--- src/rtl/shifter_pkg.sv ---
// Shared widths, legality helpers and the landscape LFSR tap mask for the chip-to-address reconstruction path.
package shifter_pkg;

  localparam int bit_addr_shi = 19;
  localparam int bit_chip     = 6;
  localparam int bit_shi_l    = 5;
  localparam int sb_l_min     = 3;
  localparam int bit_err      = 8;
  localparam int bit_addr_out = bit_addr_shi + bit_chip;

  localparam logic [bit_shi_l-1:0] sb_l_lo = bit_shi_l'(sb_l_min);
  localparam logic [bit_shi_l-1:0] sb_l_hi = bit_shi_l'(bit_addr_shi - 1);

  // x^19 + x^18 + x^17 + x^14 + 1, shared by all landscape random sources
  localparam logic [bit_addr_shi-1:0] lfsr_taps = 19'h72000;
  localparam logic [bit_addr_shi-1:0] lfsr_seed = 19'h5A5A5;

  function automatic logic sb_legal(input logic [bit_shi_l-1:0] sb);
    return (sb >= sb_l_lo) && (sb <= sb_l_hi);
  endfunction

  function automatic logic [bit_addr_out-1:0] midpoint_fill(input logic [bit_shi_l-1:0] sb);
    return bit_addr_out'(1) << (sb - bit_shi_l'(1));
  endfunction

endpackage

--- src/rtl/shifter_l_if.sv ---
// Valid/ready bundle between the chip readback path (master) and the shifter_l pipeline (slave).
interface shifter_l_if
  import shifter_pkg::*;
();
  logic                    in_valid;
  logic                    in_ready;
  logic [bit_chip-1:0]     in;
  logic [bit_shi_l-1:0]    sb_l;
  logic                    out_valid;
  logic                    out_ready;
  logic [bit_addr_out-1:0] out;
  logic                    out_err;
  logic [bit_err-1:0]      err_cnt;

  modport slave (
    input  in_valid, in, sb_l, out_ready,
    output in_ready, out_valid, out, out_err, err_cnt
  );

  modport master (
    output in_valid, in, sb_l, out_ready,
    input  in_ready, out_valid, out, out_err, err_cnt
  );
endinterface

--- src/rtl/shifter_l_lfsr.sv ---
// Fibonacci LFSR that steps only when enabled; seed and tap mask are parameters.
module shifter_l_lfsr #(
  parameter int               width = 19,
  parameter logic [width-1:0] seed  = '1,
  parameter logic [width-1:0] taps  = '1
) (
  input  logic             clk,
  input  logic             rst_n,
  input  logic             i_en,
  output logic [width-1:0] o_state
);
  logic [width-1:0] r_state;
  logic             w_fb;

  assign w_fb    = ^(r_state & taps);
  assign o_state = r_state;

  always_ff @(posedge clk or negedge rst_n) begin
    if (!rst_n) begin
      r_state <= seed;
    end else if (i_en) begin
      r_state <= {r_state[width-2:0], w_fb};
    end
  end
endmodule

--- src/rtl/shifter_l.sv ---
// Two-stage valid/ready left-shift reconstruction with midpoint fill and saturating out-of-range counter.
// Optional dither fill replacing the midpoint bit: define SHIFTER_L_DITHER_EN.
module shifter_l
  import shifter_pkg::*;
(
  input logic       clk,
  input logic       clr,
  shifter_l_if.slave bus
);
  logic                    r_s1_valid;
  logic [bit_chip-1:0]     r_s1_in;
  logic [bit_shi_l-1:0]    r_s1_sb;
  logic                    r_out_valid;
  logic [bit_addr_out-1:0] r_out;
  logic                    r_out_err;
  logic [bit_err-1:0]      r_err_cnt;

  logic                    w_s2_free;
  logic                    w_in_ready;
  logic                    w_s1_load;
  logic                    w_s2_load;
  logic                    w_legal;
  logic [bit_addr_out-1:0] w_shifted;
  logic [bit_addr_out-1:0] w_fill;

  assign w_s2_free  = !r_out_valid || bus.out_ready;
  assign w_in_ready = !r_s1_valid || w_s2_free;
  assign w_s1_load  = bus.in_valid && w_in_ready;
  assign w_s2_load  = r_s1_valid && w_s2_free;
  assign w_legal    = sb_legal(r_s1_sb);
  assign w_shifted  = bit_addr_out'(r_s1_in) << r_s1_sb;

`ifdef SHIFTER_L_DITHER_EN
  logic [bit_addr_shi-1:0] w_lfsr;
  logic [bit_addr_out-1:0] w_low_mask;

  shifter_l_lfsr #(
    .width (bit_addr_shi),
    .seed  (lfsr_seed),
    .taps  (lfsr_taps)
  ) u_lfsr (
    .clk     (clk),
    .rst_n   (clr),
    .i_en    (w_s2_load),
    .o_state (w_lfsr)
  );

  // sb_l <= bit_addr_shi-1 on the legal path, so the mask never exceeds the LFSR width
  assign w_low_mask = (bit_addr_out'(1) << r_s1_sb) - bit_addr_out'(1);
  assign w_fill     = bit_addr_out'(w_lfsr) & w_low_mask;
`else
  assign w_fill = midpoint_fill(r_s1_sb);
`endif

  always_ff @(posedge clk or negedge clr) begin
    if (!clr) begin
      r_s1_valid <= 1'b0;
      r_s1_in    <= '0;
      r_s1_sb    <= '0;
    end else if (w_s1_load) begin
      r_s1_valid <= 1'b1;
      r_s1_in    <= bus.in;
      r_s1_sb    <= bus.sb_l;
    end else if (w_s2_load) begin
      r_s1_valid <= 1'b0;
    end
  end

  always_ff @(posedge clk or negedge clr) begin
    if (!clr) begin
      r_out_valid <= 1'b0;
      r_out       <= '0;
      r_out_err   <= 1'b0;
      r_err_cnt   <= '0;
    end else if (w_s2_load) begin
      r_out_valid <= 1'b1;
      r_out       <= w_legal ? (w_shifted | w_fill) : '0;
      r_out_err   <= !w_legal;
      if (!w_legal && (r_err_cnt != '1)) begin
        r_err_cnt <= r_err_cnt + 1'b1;
      end
    end else if (bus.out_ready) begin
      r_out_valid <= 1'b0;
    end
  end

  assign bus.in_ready  = w_in_ready;
  assign bus.out_valid = r_out_valid;
  assign bus.out       = r_out;
  assign bus.out_err   = r_out_err;
  assign bus.err_cnt   = r_err_cnt;
endmodule

--- src/flat_wrapper.sv ---
// flat-port wrapper written by rule: the top's interface ports become plain ports
module shifter_l_flat import shifter_pkg::*;
  (clk, clr, bus_in_valid, bus_in, bus_sb_l, bus_out_ready, bus_in_ready, bus_out_valid, bus_out, bus_out_err, bus_err_cnt);
  shifter_l_if bus_i ();
  input logic clk;
  input logic clr;
  input wire logic [$bits(bus_i.in_valid)-1:0] bus_in_valid;
  input wire logic [$bits(bus_i.in)-1:0] bus_in;
  input wire logic [$bits(bus_i.sb_l)-1:0] bus_sb_l;
  input wire logic [$bits(bus_i.out_ready)-1:0] bus_out_ready;
  output wire logic [$bits(bus_i.in_ready)-1:0] bus_in_ready;
  output wire logic [$bits(bus_i.out_valid)-1:0] bus_out_valid;
  output wire logic [$bits(bus_i.out)-1:0] bus_out;
  output wire logic [$bits(bus_i.out_err)-1:0] bus_out_err;
  output wire logic [$bits(bus_i.err_cnt)-1:0] bus_err_cnt;
  assign bus_i.in_valid = bus_in_valid;
  assign bus_i.in = bus_in;
  assign bus_i.sb_l = bus_sb_l;
  assign bus_i.out_ready = bus_out_ready;
  assign bus_in_ready = bus_i.in_ready;
  assign bus_out_valid = bus_i.out_valid;
  assign bus_out = bus_i.out;
  assign bus_out_err = bus_i.out_err;
  assign bus_err_cnt = bus_i.err_cnt;
  shifter_l u_core (.clk(clk), .clr(clr), .bus(bus_i));
endmodule
--- config.mk ---
export PLATFORM = asap7
export DESIGN_NAME = shifter_l_flat
export DESIGN_NICKNAME = d
export VERILOG_FILES = /design/src/rtl/shifter_pkg.sv /design/src/rtl/shifter_l_if.sv /design/src/rtl/shifter_l_lfsr.sv /design/src/rtl/shifter_l.sv /design/src/flat_wrapper.sv
export SDC_FILE = /design/constraint.sdc
export NUM_CORES = 1
export LEC_CHECK = 0
export ABC_AREA = 1
export ABC_CLOCK_PERIOD_IN_PS = 220
export BUFFER_PORTS_ARGS = -buffer_cell BUFx4_ASAP7_75t_R
export CAP_MARGIN = 25
export CELL_PAD_IN_SITES_DETAIL_PLACEMENT = 0
export CELL_PAD_IN_SITES_GLOBAL_PLACEMENT = 1
export CORE_MARGIN = 2.5
export CORE_UTILIZATION = 45
export CORNER = BC
export DETAILED_ROUTE_END_ITERATION = 16
export PLACE_DENSITY_LB_ADDON = 0.12
export SLEW_MARGIN = 40
export SYNTH_ARGS = -nofsm -noshare
export SYNTH_HDL_FRONTEND = slang
export SYNTH_SLANG_ARGS = --single-unit
--- constraint.sdc ---
# times in ps, capacitances in fF
create_clock -name clk -period 220 [get_ports clk]
set_clock_uncertainty 5 [all_clocks]
set_input_delay 11 -clock clk [delete_from_list [all_inputs] [get_ports clk]]
set_output_delay 11 -clock clk [all_outputs]
set_load 10 [all_outputs]
* Word-level counts from Yosys, hierarchy flattened
Cells that the tools add are included.
** Storage, ports and cells
- Output and inout bits :: 36
- Logic and storage cells :: 32
- Register bits after elaboration :: 47
** Operators by class
- Shift-type cells :: 2
- Bitwise operators :: 1
- Reductions and logical operators :: 12
- Magnitude comparators :: 2
- Equal/unequal tests :: 1
- Multiplexer cells :: 5
- Add/subtract/negate cells :: 2
** Operators by type and width (count)
- $mux 25 :: 1
- $or 25x25->25 :: 1
- $shl 1x5->25 const A :: 1
- $shl 6x5->25 :: 1
- $add 8x1->8 const B :: 1
- $ne 8x8->1 const B :: 1
- $ge 5x2->1 const B :: 1
- $le 5x5->1 const B :: 1
- $sub 5x1->5 const B :: 1
- $logic_and 1x1->1 :: 4
- $mux 1 :: 4
- $reduce_bool 2->1 :: 2
- $logic_not 1->1 :: 3
- $logic_or 1x1->1 :: 2
- $reduce_and 2->1 :: 1

* Depth between registers and ports, before layout
Gate-level depths: netlist (run 1).
- Depth after elaboration :: 5
- Depth in mapped cells :: 10
- Mapped depth without buffers :: 9

* Worst setup path after synthesis (run 1)
No wires, ideal clock.
- Path kind :: flip-flop to flip-flop
- From :: register u_core.r_err_cnt[2] (netlist: u_core.bus.err_cnt[2])
- To :: register u_core.r_err_cnt[4] (netlist: u_core.bus.err_cnt[4])
- Data required time :: 208.6 ps
- Slack :: 16.4 ps
- Setup time :: 6.4 ps
- Path buffers :: 0
- Cell stages (with the launch flop) :: 8
- Arrival time :: 192.2 ps
- Cell sequence :: DFFASRHQNx1 -> INVx1 -> NAND2x1 -> NOR2x1 -> NAND2x1 -> INVx1 -> OAI21x1 -> OAI21x1
** On the way
- Word-level cells in the longest chain between the ends :: 3
- Elaborated cells on any way between the ends :: 4
- Those cells by class :: add/sub: 1; eq/ne: 1; reduce/logical: 2
** Ends and longest elaborated chain
- start: declaration :: line shifter_l.sv:16 : logic [bit_err-1:0] r_err_cnt;
- start signal: assignment :: line shifter_l.sv:80 : r_err_cnt <= r_err_cnt + 1'b1;
- branches (longest 3 deep; another with $add 8x1->8)
Parallel ways; which one is timed is not known.
A chain may end at the register's enable or synchronous reset.

* Final worst setup path (run 1)
- From :: register u_core.r_s1_sb[0]
- To :: register u_core.r_out[7] (netlist: u_core.bus.out[7])
** On the way
- Word-level cells in the longest chain between the ends :: 4
- Elaborated cells on any way between the ends :: 8
- Those cells by class :: add/sub: 1; order compare: 2; shift: 2; mux: 1; bitwise: 1; reduce/logical: 1
** Ends and longest elaborated chain
- start: declaration :: line shifter_l.sv:12 : logic [bit_shi_l-1:0] r_s1_sb;
- start signal: assignment :: line shifter_l.sv:63 : r_s1_sb <= bus.sb_l;
- $sub 5x1->5 :: line shifter_pkg.sv:23 : return bit_addr_out'(1) << (sb - bit_shi_l'(1));
- $shl 1x5->25 :: line shifter_pkg.sv:23
- $or 25x25->25 :: line shifter_l.sv:77 : r_out <= w_legal ? (w_shifted | w_fill) : '0;
- $mux 25 (*) :: line shifter_l.sv:77
- end signal: assignment :: line shifter_l.sv:77
- end: declaration :: line shifter_l.sv:14 : logic [bit_addr_out-1:0] r_out;
Mark *: on every way between the ends. The rest lies on a longest branch, timed or not.

==> summary.md, run 1 <==
The global-route wire length before repair was 1467 um. The path category of the worst min-delay check was input port to flop. For this block, wires on M2 add up to 359 um.

The area growth from synthesis to layout was 27.13%; the count of instances resized after the clock tree is built was 0. The run finished with clean final reports. During I/O placement, the number of pins put on the boundary was 51. Data on the critical path arrives at its endpoint at 232 ps.

For this run the aggregate overflow at the end of global routing stands at 0. The max-cap check violation count came out at 0. Among all stages on the critical path, the largest delay is contributed by DFFASRHQNx1. The total of flip-flops plus latches after synthesis works out to 44.

The summed negative setup slack over all endpoints was 0 ps; the number of instances in the synthesized netlist was 333. The initial utilization of the core area, before any placement, comes to 46.90%. The share of the core filled with cells in the final layout is 59.62%.

In the layout the commonest cells are INVx1 (52), NAND2x1 (48), BUFx4 (47). Hold timing on the final database bottoms out at a slack of 2.501 ps. Leaving out fill and tap cells, the most frequent cell in the layout is INVx1. The floorplan step defined a die boundary enclosing 217.7 um^2. Using the TritonRoute via totals, the vias-per-cell ratio works out to 5.853.

After legalization and detailed placement, the total HPWL measured 725.2 um. The worst pin sits at a relative slew slack of 55.06%. After the first detailed-routing iteration, the DRC count stood at 59. Clock-pin slew was measured on the worst setup and hold paths at 30 ps. Global routing used 5.183% of the available tracks across all layers. The run gives 0 as the number of antenna repair diodes. For the total wire length, the log shows 901 um. The sequential-to-total area share from yosys stat was 38.94%; the maximum level of the CTS H-tree was 2. The floorplan step set the die width to 14.76 um.

The cell area that synthesis handed to floorplanning was 42.84 um^2. The areal power density over the cells is 21140 nW/um^2. The setup path with the least slack is of type flop to flop. The worst path uses 95.30% of the clock period. The most critical setup path has its startpoint at u_core.r_s1_sb[0]$_DFFE_PN0P_. The count of final setup violators came out at 0.

The worst setup path is launched from a flop. Among cell families on the critical path, the largest total delay comes from flip-flops. For this run, the leading register cell type out of synthesis is DFFASRHQNx1. Setup repair after global routing left no endpoint under its margin. In the detailed route, the total length drawn on M4 is 78 um.

The register-to-register setup slack came out at 10 ps. The via count of the first global-routing pass is 3027, and the hold violation total from the final report is 0. The detail route stage leaves a number of antenna-violating nets equal to 0. The floorplan has 35 rows. The total number of vias was 3108; the die boundary height was 14.76 um. Clock tree synthesis selected as its root buffer the cell BUFx2. Based on the critical path, the design can be clocked at up to 4770 MHz. Walking the worst path, the cells encountered are BUFx3 > NAND2x1 > NAND2x1 > NOR2x1 > NOR2x1 > OAI21x1 > OAI21x1 > OAI21x1. The count of synthesis-stage warnings from yosys was 1. Startpoint of the most critical hold path: bus_out_ready. At the end of routability-driven placement, the weighted congestion stood at 0.5529. Counting I/O delays and the setup requirement, the final critical path takes 209.7 ps. The run gives 91.34 um^2 as the core footprint.

After detailed routing, the M3 layer carries 433 um of wire. The quantity of I/O buffers inserted on ports was 47; the pin count of the biggest net entering global routing was 45. Data on the critical path is required at its endpoint by 243 ps. Clock tree synthesis found a total of 44 sinks. Counting flops with an async set or reset pin after synthesis yields a share of 100.0%. The number of clock buffers added by TritonCTS is 5. The run gives 29 as the hold-fix buffer count after cts.

After filler insertion, the fill cell instance count of the layout stands at 573. Along the worst path, the maximum fanout reaches 11. Buffer count from post-CTS setup fixing: 0. In this run the static leakage power is 27.61 nW. The wire length per cell works out to 1.697 um. The worst register-to-register path begins at u_core.r_s1_sb[0]$_DFFE_PN0P_.

The maximum count of clock buffers along a single path is 2. The sum of buffers and inverters on the critical path is 1, and the clock insertion delay at the later pin of the skew report is 41 ps. The worst setup path is captured at a flop. TritonCTS built the clock tree. The run gives 475 as the final net count.

In this run the mean area of a mapped cell was 0.1286 um^2. The transition time of the tightest slew-check pin came out at 143.8 ps. The distinct cell type count of the synthesized netlist was 32. Across the VDD grid, the largest voltage drop is 0.006437 V. The first-pass iteration count of the detailed router was 4; the fraction of final layout cells with drive strength greater than 1 was 27.98%. The logs give 0 for the max-slew violation total from the final report and 0 for the number of remaining DRC errors. The largest single stage delay on the critical path is 62 ps. Library cell appearing most often on the critical path: OAI21x1.
[sequential cells by signal, summed over array words and instances, names as in the netlist]
signal,count
u_core.bus.err_cnt,8
u_core.bus.out,22
u_core.bus.out_err,1
u_core.bus.out_valid,1
u_core.r_s1_in,6
u_core.r_s1_sb,5
u_core.r_s1_valid,1
[layout make-up]
cell class | count | area, um^2 | share of cell area, %
tap | 70 | 2.041 | 3.748
inverter | 58 | 2.697 | 4.953
clock inverter | 1 | 0.08748 | 0.1606
tie | 47 | 2.056 | 3.775
timing repair buffer | 92 | 8.413 | 15.45
clock buffer | 7 | 0.6124 | 1.124
sequential | 44 | 16.68 | 30.63
multi-input combinational | 212 | 21.87 | 40.16
[tightest hold or removal path, stage by stage]
cell	delay [ps]
BUFx2	10
BUFx4	16
NOR2x1	9
AO21x1	17
[metal layers]
metal	track usage, %	share of wire, %
M6	0	0
M3	10.20	48
M2	11.48	40
M7	0	0
M5	1.367	3.3
M4	2.132	8.7
[path summary, 6_finish.rpt]
path                                                 end  cells past startpoint
max                        u_core.bus.out[7]$_DFFE_PN0P_                      8
min                        u_core.r_s1_valid$_DFFE_PN0P_                      4
max reg2reg                u_core.bus.out[7]$_DFFE_PN0P_                      8
min reg2reg                u_core.bus.out[8]$_DFFE_PN0P_                      1
max in group asynchronous  u_core.bus.out[3]$_DFFE_PN0P_                      3
min in group asynchronous  u_core.r_s1_in[3]$_DFFE_PN0P_                      3
[kinds of logic (layout without fill, tap and decap cells)]
logic type	after synthesis	after routing	synth area share, %
and+or+nand+nor	113	113	24.44
AOI/OAI and AO/OA	91	91	23.59
other	2	47	0.2042
DFF	44	44	38.94
buffers and inverters	75	158	9.803
xor gates and xnor gates	8	8	3.029
[through the flow]
stage / instance area [um^2] / power, mW / std cells / setup WS, ps
final: 54.46 / 1.151 / 531 / 10.35
after global routing: 54.46 / 1.195 / 531 / 2.547
after floorplan: 44.80 / 0.8580 / 378 / 16.39
after CTS: 54.38 / 1.160 / 530 / 12.30
after global placement: 51.57 / 0.9890 / 493 / 21.28
after detailed placement: 51.57 / 0.9926 / 493 / 18.07
[cell usage after synthesis, types with 4 or more instances]
cell         count  area (um^2)
AOI21x1         18        2.100
BUFx2           13       0.9477
AO21x1          23        2.012
NOR2x1          35        3.062
OAI21x1         42        4.899
AND3x1           8       0.6998
DFFASRHQNx1     44        16.68
INVx2            4       0.2333
NAND2x2          4       0.5832
XOR2x2           6       0.9623
AND2x2           7       0.6124
INVx1           52        2.274
NAND2x1         48        4.199
[power by group]
part           internal (mW)  total [mW]  switching (mW)
Sequential             0.293       0.341          0.0479
Combinational          0.231       0.651           0.420
Clock                 0.0602       0.159          0.0989
Note: power is estimated with default switching activity, not from simulation.
==> run 2: changes to the inputs <==
--- a/config.mk
+++ b/config.mk
@@ -11,7 +11,6 @@
 export CAP_MARGIN = 25
 export CELL_PAD_IN_SITES_DETAIL_PLACEMENT = 0
 export CELL_PAD_IN_SITES_GLOBAL_PLACEMENT = 1
-export CORE_MARGIN = 2.5
 export CORE_UTILIZATION = 45
 export CORNER = BC
 export DETAILED_ROUTE_END_ITERATION = 16
@@ -19,4 +18,6 @@
 export SLEW_MARGIN = 40
 export SYNTH_ARGS = -nofsm -noshare
 export SYNTH_HDL_FRONTEND = slang
+export SYNTH_HIERARCHICAL = 1
+export SYNTH_MINIMUM_KEEP_SIZE = 0
 export SYNTH_SLANG_ARGS = --single-unit
==> run 2 against run 1 <==
Net effect:
- cell area decreased by 1.2%
- synthesized area shrank 2.1%
- critical path type unchanged
- via count down 1.1%
- hold slack lost 0.89 ps
- highest routed layer unchanged
- critical endpoint is now u_core/bus.out[12]$_DFFE_PN0P_
- core utilization down 0.37 points
- die area decreased by 38%
==> summary.md, run 2 <==
The hold slack came out at 1.609 ps (-0.8928 ps). The tools report the final net count as 464 (-2.3%). The total of flip-flops plus latches after synthesis is 44 (unchanged).

The run gives 4717 MHz (-1.1%) as the upper clock frequency limit. The number of top-level design ports is 51 (unchanged), and the placed wire-length estimate after detailed placement is 623.3 um (-14%). For the worst path setup slack after routing, the log shows 8.017 ps (-2.330 ps). By area the synthesized netlist is led by DFFASRHQNx1 (40%), OAI21x1 (7.8%), NAND2x1 (7.5%). Global-route wire length before repair: 1371 um (-6.5%). The run gives 520 (-2.1%) as the final instance count without filler cells.

The number of flip-flops under the largest register name was 22 (unchanged). In the layout the commonest cells are INVx1 (48), BUFx4 (47), DFFASRHQNx1 (44), TIEHIx1 (44), BUFx2 (38). The share of the core filled with cells in the final layout was 59.25% (-0.37 points); the instance count along the most critical hold path was 4 (unchanged). The run gives 1.223 mW (+6.2%) as the overall power of the completed layout. The sum of buffers and inverters on the critical path came out at 4 (+3). Setup repair after global routing left no endpoint under its margin. For the routed length on M2, the log shows 314 um (-13%). Cell family contributing the most delay on the critical path: buffers and inverters. The reg-to-reg critical path startpoint is u_core/r_s1_sb[1]$_DFFE_PN0P_. The wire length per cell was 1.573 um (-7.3%); the via count of the first global-routing pass was 2939 (-2.9%).

The clock input transition at the sequential cells of the worst setup and hold paths works out to 34 ps (+3 ps). The number of vias per cell after detailed routing is 5.913 (+1.0%), and the post-route cell area is 53.81 um^2 (-1.2%). The hold violation total from the final report was 0 (unchanged); the worst setup slack before clock tree synthesis was 13.63 ps (-4.433 ps). The register-to-register setup slack was 8 ps (-2 ps); the initial cell density of the core was 46.16% (-0.73 points). Max-cap check violation count: 0 (unchanged). The summed negative setup slack over all endpoints is 0 ps (unchanged), and the required time at the worst-slack endpoint is 242 ps (about the same). Count of synthesis-stage warnings from yosys: 33 (+32). The slowest library cell on the worst path is DFFASRHQNx1. The run gives 41.93 um^2 (-2.1%) as the combined area of all synthesized cells. For the remaining global-route overflow, the log shows 0 (unchanged).

For the number of remaining DRC errors, the log shows 0 (unchanged). The run gives 479 (-2.8%) as the number of cells after detailed placement. The run finished with clean final reports. The weighted congestion reported at the end of routability-driven placement is 0.5536 (+0.13%). The worst register-to-register path ends at u_core/bus.out[12]$_DFFE_PN0P_. For the total routing usage reported by global routing, the log shows 7.700% (+2.5 points).

The quantity of I/O buffers inserted on ports came out at 47 (unchanged). The type of the worst setup path was flop to flop. The total placed instance area was 50.46 um^2 (-2.1%).

For the area of the die, the log shows 135.8 um^2 (-38%). Leaving out fill and tap cells, the most frequent cell in the layout is INVx1. The static leakage was 27.96 nW (+1.3%); the pin count of the biggest net entering global routing was 45 (unchanged). The commonest cells after synthesis are INVx1 (48), DFFASRHQNx1 (44), NAND2x1 (36), NOR2x1 (36), OAI21x1 (28). Fraction of final layout cells with drive strength greater than 1: 31.11% (+3.1 points). The startpoint identified for the worst hold timing path is bus_in[0]. The maximum level of the CTS H-tree was 2 (unchanged); the width of the chip was 11.65 um (-21%). The final critical-path required period is 212.0 ps (+2.330 ps), and the fraction of the cycle the final worst path needs is 96.36% (+1.1 points). The M4 wire length is 68 um (-13%). The worst reg-to-reg path cell count is 9 (+1). The delay of the slowest critical-path stage works out to 54 ps (-8 ps). Distinct cell type count of the synthesized netlist: 30 (-6.3%). The max-slew violation total from the final report is 0 (unchanged), and the number of DRC markers in iteration 0 is 37 (-37%). The transition time of the tightest slew-check pin was 150.1 ps (+6.351 ps). The number of instances in the synthesized netlist is 322 (-3.3%), and the total number of vias is 3075 (-1.1%).

The run gives 35 (unchanged) as the number of rows in the core area. In this run the clock root is driven by a BUFx2. For the amount of wire on M3 after detailed routing, the log shows 409 um (-5.5%). The core footprint is 90.83 um^2 (-0.56%), and the first-pass iteration count of the detailed router is 4 (unchanged). The maximum vdd ir drop is 0.01005 V (+56%), and the critical path data arrival time is 234 ps (+2 ps). The total wire length is 818 um (-9.2%). For the count of nets left with antenna violations after detail routing, the log shows 0 (unchanged). For this run, the leading register cell type out of synthesis is DFFASRHQNx1. Number of antenna repair diodes: 0 (unchanged). Worst relative slew slack: 53.08% (-2.0 points).

Maximum net fanout on the critical path: 17 (+6). The area growth from synthesis to layout is 28.34%. The number of sinks on the clock net was 44 (unchanged). Traced cell by cell, the critical path runs through BUFx3 > INVx1 > BUFx3 > AOI21x1 > NOR2x1 > AOI21x1 > INVx1 > OAI21x1 > AOI22x1.

The synthesized area per cell was 0.1302 um^2 (+1.2%); the die boundary height was 11.65 um (-21%). The min-delay analysis places its worst path in the category input port to flop. The tools report the maximum count of clock buffers along a single path as 2 (unchanged). The cell with the most instances after synthesis was INVx1. Share of synthesized registers carrying an async set or reset: 100.0% (unchanged). The biggest area consumer among synthesized cells was DFFASRHQNx1. The startpoint kind of the worst setup timing path is a flop.

The run gives 0 (unchanged) as the count of final setup violators. TritonCTS built the clock tree. The areal power density over the cells came out at 22730 nW/um^2 (+7.5%).

The total CTS buffers is 5 (unchanged), and the fraction of post-synthesis cell area in the top cell type by area is 39.78% (+0.84 points). Sequential-to-total area share from yosys stat: 39.78% (+0.84 points). Worst min-delay path endpoint: u_core/r_s1_in[0]$_DFFE_PN0P_. The clock insertion delay at the later pin of the skew report is 42 ps (about the same). The worst setup path is captured at a flop.
==> run 2: kinds of logic (layout without fill, tap and decap cells) <==
| family | after synthesis | after routing | share of synthesized area [%] |
|---|---|---|---|
| simple gates | 120 | 120 | 26.91 |
| compound gates | 79 | 79 | 20.86 |
| buf+inv | 70 | 153 | 9.562 |
| flops | 44 | 44 | 39.78 |
| xor+xnor | 7 | 7 | 2.677 |
| other cells | 2 | 47 | 0.2086 |
==> run 2: area by class of cell <==
class | instances | area, um^2
fillers | 541 | 37.02
multi-input cells | 206 | 21.17
flip-flops and latches | 44 | 16.68
repair buffers | 94 | 8.661
inverters | 51 | 2.274
tie cells | 47 | 2.056
well taps | 70 | 2.041
clock buffers | 7 | 0.8311
clock inverters | 1 | 0.1021
==> run 2: where the power goes <==
group / total [mW] / switching, mW / internal, mW / leakage [nW]
sequential: 0.337 / 0.0375 / 0.300 / 4.80
combinational: 0.682 / 0.430 / 0.251 / 22.4
clock: 0.204 / 0.107 / 0.0972 / 0.756
==> run 2: routing by layer <==
| layer | global-route usage, % | vias up | part of all wire (%) |
|---|---|---|---|
| M7 | 0 | - | 0 |
| M6 | 0 | 0 | 0 |
| M5 | 1.837 | 0 | 3.2 |
| M4 | 2.276 | 29 | 8.3 |
| M3 | 15.86 | 157 | 50 |
| M2 | 17.51 | 1660 | 38 |
| M1 | - | 1229 | - |
==> run 2: worst max-delay path by stage <==
stage / start / endpoint / slack (ps) / depth (start not counted)
after floorplan: u_core/bus.err_cnt[2]$_DFFE_PN0P_ / u_core/bus.err_cnt[4]$_DFFE_PN0P_ / 19 / 9
after global placement: u_core/r_s1_sb[0]$_DFFE_PN0P_ / u_core/bus.out[10]$_DFFE_PN0P_ / 15 / 9
after detailed placement: u_core/r_s1_sb[0]$_DFFE_PN0P_ / u_core/bus.out[10]$_DFFE_PN0P_ / 14 / 9
after CTS: u_core/r_s1_sb[0]$_DFFE_PN0P_ / u_core/bus.out[23]$_DFFE_PN0P_ / 7 / 8
after global routing: u_core/r_s1_sb[1]$_DFFE_PN0P_ / u_core/bus.out[20]$_DFFE_PN0P_ / 0.07 / 9
final: u_core/r_s1_sb[1]$_DFFE_PN0P_ / u_core/bus.out[12]$_DFFE_PN0P_ / 8 / 9
==> run 2: worst min-delay path: stages <==
cell	delay [ps]
BUFx2	10
BUFx4	17
BUFx2	12
AO21x1	14
==> run 2: repair_timing <==
action                     CTS  global route
hold endpoints to repair    57             3
setup buffers                0             0
setup endpoints to repair    0             4
gates resized for setup      0             1
hold buffers                30             3
==> run 3: changes to the inputs <==
--- a/config.mk
+++ b/config.mk
@@ -14,7 +14,7 @@
 export CORE_UTILIZATION = 45
 export CORNER = BC
 export DETAILED_ROUTE_END_ITERATION = 16
-export PLACE_DENSITY_LB_ADDON = 0.12
+export PLACE_DENSITY_LB_ADDON = 0.25
 export SLEW_MARGIN = 40
 export SYNTH_ARGS = -nofsm -noshare
 export SYNTH_HDL_FRONTEND = slang
==> run 3 against run 2 <==
Net effect:
- cell area is 0.51% lower
- via count is 0.46% lower
- setup slack worse by 1.2 ps
- sequential power hardly changed
- cell count is 0.19% lower
- critical path depth stayed put
- wire length is 3.5% lower
- power is 2.4% lower
- critical endpoint is now u_core/bus.out[10]$_DFFE_PN0P_
- hold slack better by 0.89 ps
- fmax is 0.56% lower
- largest power group unchanged
==> summary.md, run 3 (synthesis results as in run 2) <==
The remaining global-route overflow is 0 (unchanged). For the weighted congestion reported at the end of routability-driven placement, the log shows 0.5582 (+0.83%). The tools report the number of sinks on the clock net as 44 (unchanged). The nature of the critical path endpoint was a flop. The number of vias per cell after detailed routing is 5.898 (-0.26%).

The post-route cell area was 53.54 um^2 (-0.51%); the area of the multi-input gates was 21.16 um^2 (about the same). In the layout the commonest cells are INVx1 (48), BUFx4 (47), DFFASRHQNx1 (44), TIEHIx1 (44). The die boundary height is 11.65 um (unchanged), and the core footprint is 90.83 um^2 (unchanged). The number of DRC markers in iteration 0 was 62 (+68%). The total CTS buffers was 5 (unchanged). The switching part of the total power works out to 47.36% (+0.38 points). The M4 wire length is 70 um (+2.9%), and the quantity of I/O buffers inserted on ports is 47 (unchanged).

The final critical-path required period was 213.2 ps (+1.199 ps); the pin count of the biggest net entering global routing was 45 (unchanged). The tools report the max-slew violation total from the final report as 0 (unchanged). The most common cell after layout, fill and taps aside was INVx1. The fraction of the cycle the final worst path needs is 96.90% (+0.54 points), and the clock input transition at the sequential cells of the worst setup and hold paths is 30 ps (-3 ps). Maximum vdd ir drop: 0.006299 V (-37%). The share of power burned in combinational logic was 57.3% (+1.6 points); the total number of vias was 3061 (-0.46%). The tools report the number of rows in the core area as 35 (unchanged). The logs give 50.52 um^2 (+0.12%) for the total placed instance area and 41 ps (about the same) for the clock insertion delay at the later pin of the skew report. The root buffer cell chosen for the clock tree is BUFx2. The routed length on M2 is 302 um (-3.8%). The area of the die is 135.8 um^2 (unchanged), and the instance count along the most critical hold path is 4 (unchanged). STA classifies the critical path startpoint as a flop. The run gives 46.16% (unchanged) as the initial cell density of the core.

The number of remaining DRC errors is 0 (unchanged). Upper clock frequency limit: 4691 MHz (-0.56%). For the cell-internal power, the log shows 628.1 uW (-3.1%). The tools report the amount of wire on M3 after detailed routing as 391 um (-4.4%).

The placed wire-length estimate after detailed placement was 605.4 um (-2.9%). The total routing usage reported by global routing was 7.472% (-0.23 points). The run finished with clean final reports. By startpoint and endpoint, the worst setup path is classified as flop to flop. The number of top-level design ports was 51 (unchanged). The via count of the first global-routing pass came out at 2887 (-1.8%). Net switching power: 565.1 uW (-1.7%).

The path class of the tightest hold or removal check is input port to flop. The maximum net fanout on the critical path is 16 (-1), and the area of all sequential standard cells is 16.68 um^2 (unchanged). The areal power density over the cells was 22290 nW/um^2 (-1.9%). The tools report the summed negative setup slack over all endpoints as 0 ps (unchanged). The hold violation total from the final report is 0 (unchanged), and the final net count is 463 (-0.22%).

Transition time of the tightest slew-check pin: 157.2 ps (+7.094 ps). The count of final setup violators came out at 0 (unchanged). TritonCTS built the clock tree. Setup repair after global routing left no endpoint under its margin. The worst reg-to-reg path cell count is 9 (unchanged), and the number of antenna repair diodes is 0 (unchanged). For the count of nets left with antenna violations after detail routing, the log shows 0 (unchanged).

Number of flip-flops under the largest register name: 22 (unchanged). The total wire length was 789 um (-3.5%). The logs give 236 ps (+2 ps) for the critical path data arrival time and 50.86% (-2.2 points) for the worst relative slew slack. The number of fillers in the final layout is 542 (+0.18%). The area growth from synthesis to layout came out at 27.68%. The logs give 242 ps (about the same) for the required time at the worst-slack endpoint and 1320 um (-3.7%) for the global-route wire length before repair. The wire length per cell works out to 1.520 um (-3.4%). The maximum level of the CTS H-tree was 2 (unchanged); the fraction of final layout cells with drive strength greater than 1 was 30.73% (-0.38 points). For the first-pass iteration count of the detailed router, the log shows 3 (-1). The width of the chip is 11.65 um (unchanged), and the maximum count of clock buffers along a single path is 2 (unchanged). For the static leakage, the log shows 27.74 nW (-0.78%). The clock network fraction of design power came out at 14.6% (-2.1 points). The max-cap check violation count is 0 (unchanged), and the sequential cell fraction of total power is 28.2% (+0.6 points).
run 3: changes by cell type in the layout (fill, tap and decap cells not counted), sizes merged:
cell	delta
BUF	-1
run 3: final timing paths:
path	start	end	slack (ps)
worst min register to register	u_core/bus.out[14]$_DFFE_PN0P_	u_core/bus.out[14]$_DFFE_PN0P_	34
min in group asynchronous	clr	u_core/bus.out[17]$_DFFE_PN0P_	7
worst min-delay path	bus_out_ready	u_core/r_s1_valid$_DFFE_PN0P_	3
worst max-delay path	u_core/r_s1_sb[0]$_DFFE_PN0P_	u_core/bus.out[10]$_DFFE_PN0P_	7
worst max register to register	u_core/r_s1_sb[0]$_DFFE_PN0P_	u_core/bus.out[10]$_DFFE_PN0P_	7
max in group asynchronous	clr	u_core/r_s1_in[3]$_DFFE_PN0P_	159
run 3: routing by layer:
| layer | part of all wire [%] | global-route usage, % | up-vias |
|---|---|---|---|
| M1 | - | - | 1227 |
| M2 | 38 | 16.57 | 1648 |
| M3 | 50 | 15.43 | 155 |
| M4 | 8.9 | 2.542 | 31 |
| M5 | 3.2 | 1.867 | 0 |
| M6 | 0 | 0 | 0 |
| M7 | 0 | 0 | - |
run 3: metrics by stage:
stage | power [mW] | instances | util [%] | hold WS (ps) | setup WS [ps]
4_1_cts | 1.194 | 518 | 58.81 | 1.768 | 4.582
5_1_grt | 1.234 | 519 | 58.94 | 0.8926 | 0.6686
3_5_place_dp | 1.013 | 481 | 55.62 | 18.90 | 9.814
2_1_floorplan | 0.8772 | 367 | - | -10.90 | 18.60
6_report | 1.193 | 519 | 58.94 | 2.501 | 6.818
3_3_place_gp | 1.010 | 481 | 55.62 | 18.61 | 13.22
run 3: repair_timing:
| action | in CTS | in global routing |
|---|---|---|
| endpoints found under the hold margin | 57 | 0 |
| hold buffers | 29 | 0 |
| setup buffers | 0 | 1 |
| gates resized for setup | 0 | 1 |
| endpoints found under the setup margin | 0 | 5 |
run 3: power by group through the flow:
stage          combinational [mW]  clock (mW)  sequential, mW
4_1_cts                     0.680       0.175           0.338
3_5_place_dp                0.668           0           0.346
2_1_floorplan               0.534           0           0.344
6_report                    0.683       0.174           0.336
5_1_grt                     0.708       0.186           0.340
3_3_place_gp                0.665           0           0.345
run 3: worst max-delay path, cell delays in order, from the launching register on:
cell and delay (ps):
DFFASRHQNx1 54, BUFx4f 26, INVx2 19, NAND2x1 16
AND3x1 24, OR2x2 16, NAND2x1 8, NOR2x1 10
OAI21x1 8, NAND2x1 8
run 3: final cells by class:
cell class | count | share of cell area, %
Clock buffer | 7 | 1.334
Clock inverter | 1 | 0.1362
Inverter | 51 | 4.248
Multi-Input combinational cell | 206 | 39.52
Sequential cell | 44 | 31.15
Tap cell | 70 | 3.813
Tie cell | 47 | 3.840
Timing Repair Buffer | 93 | 15.96
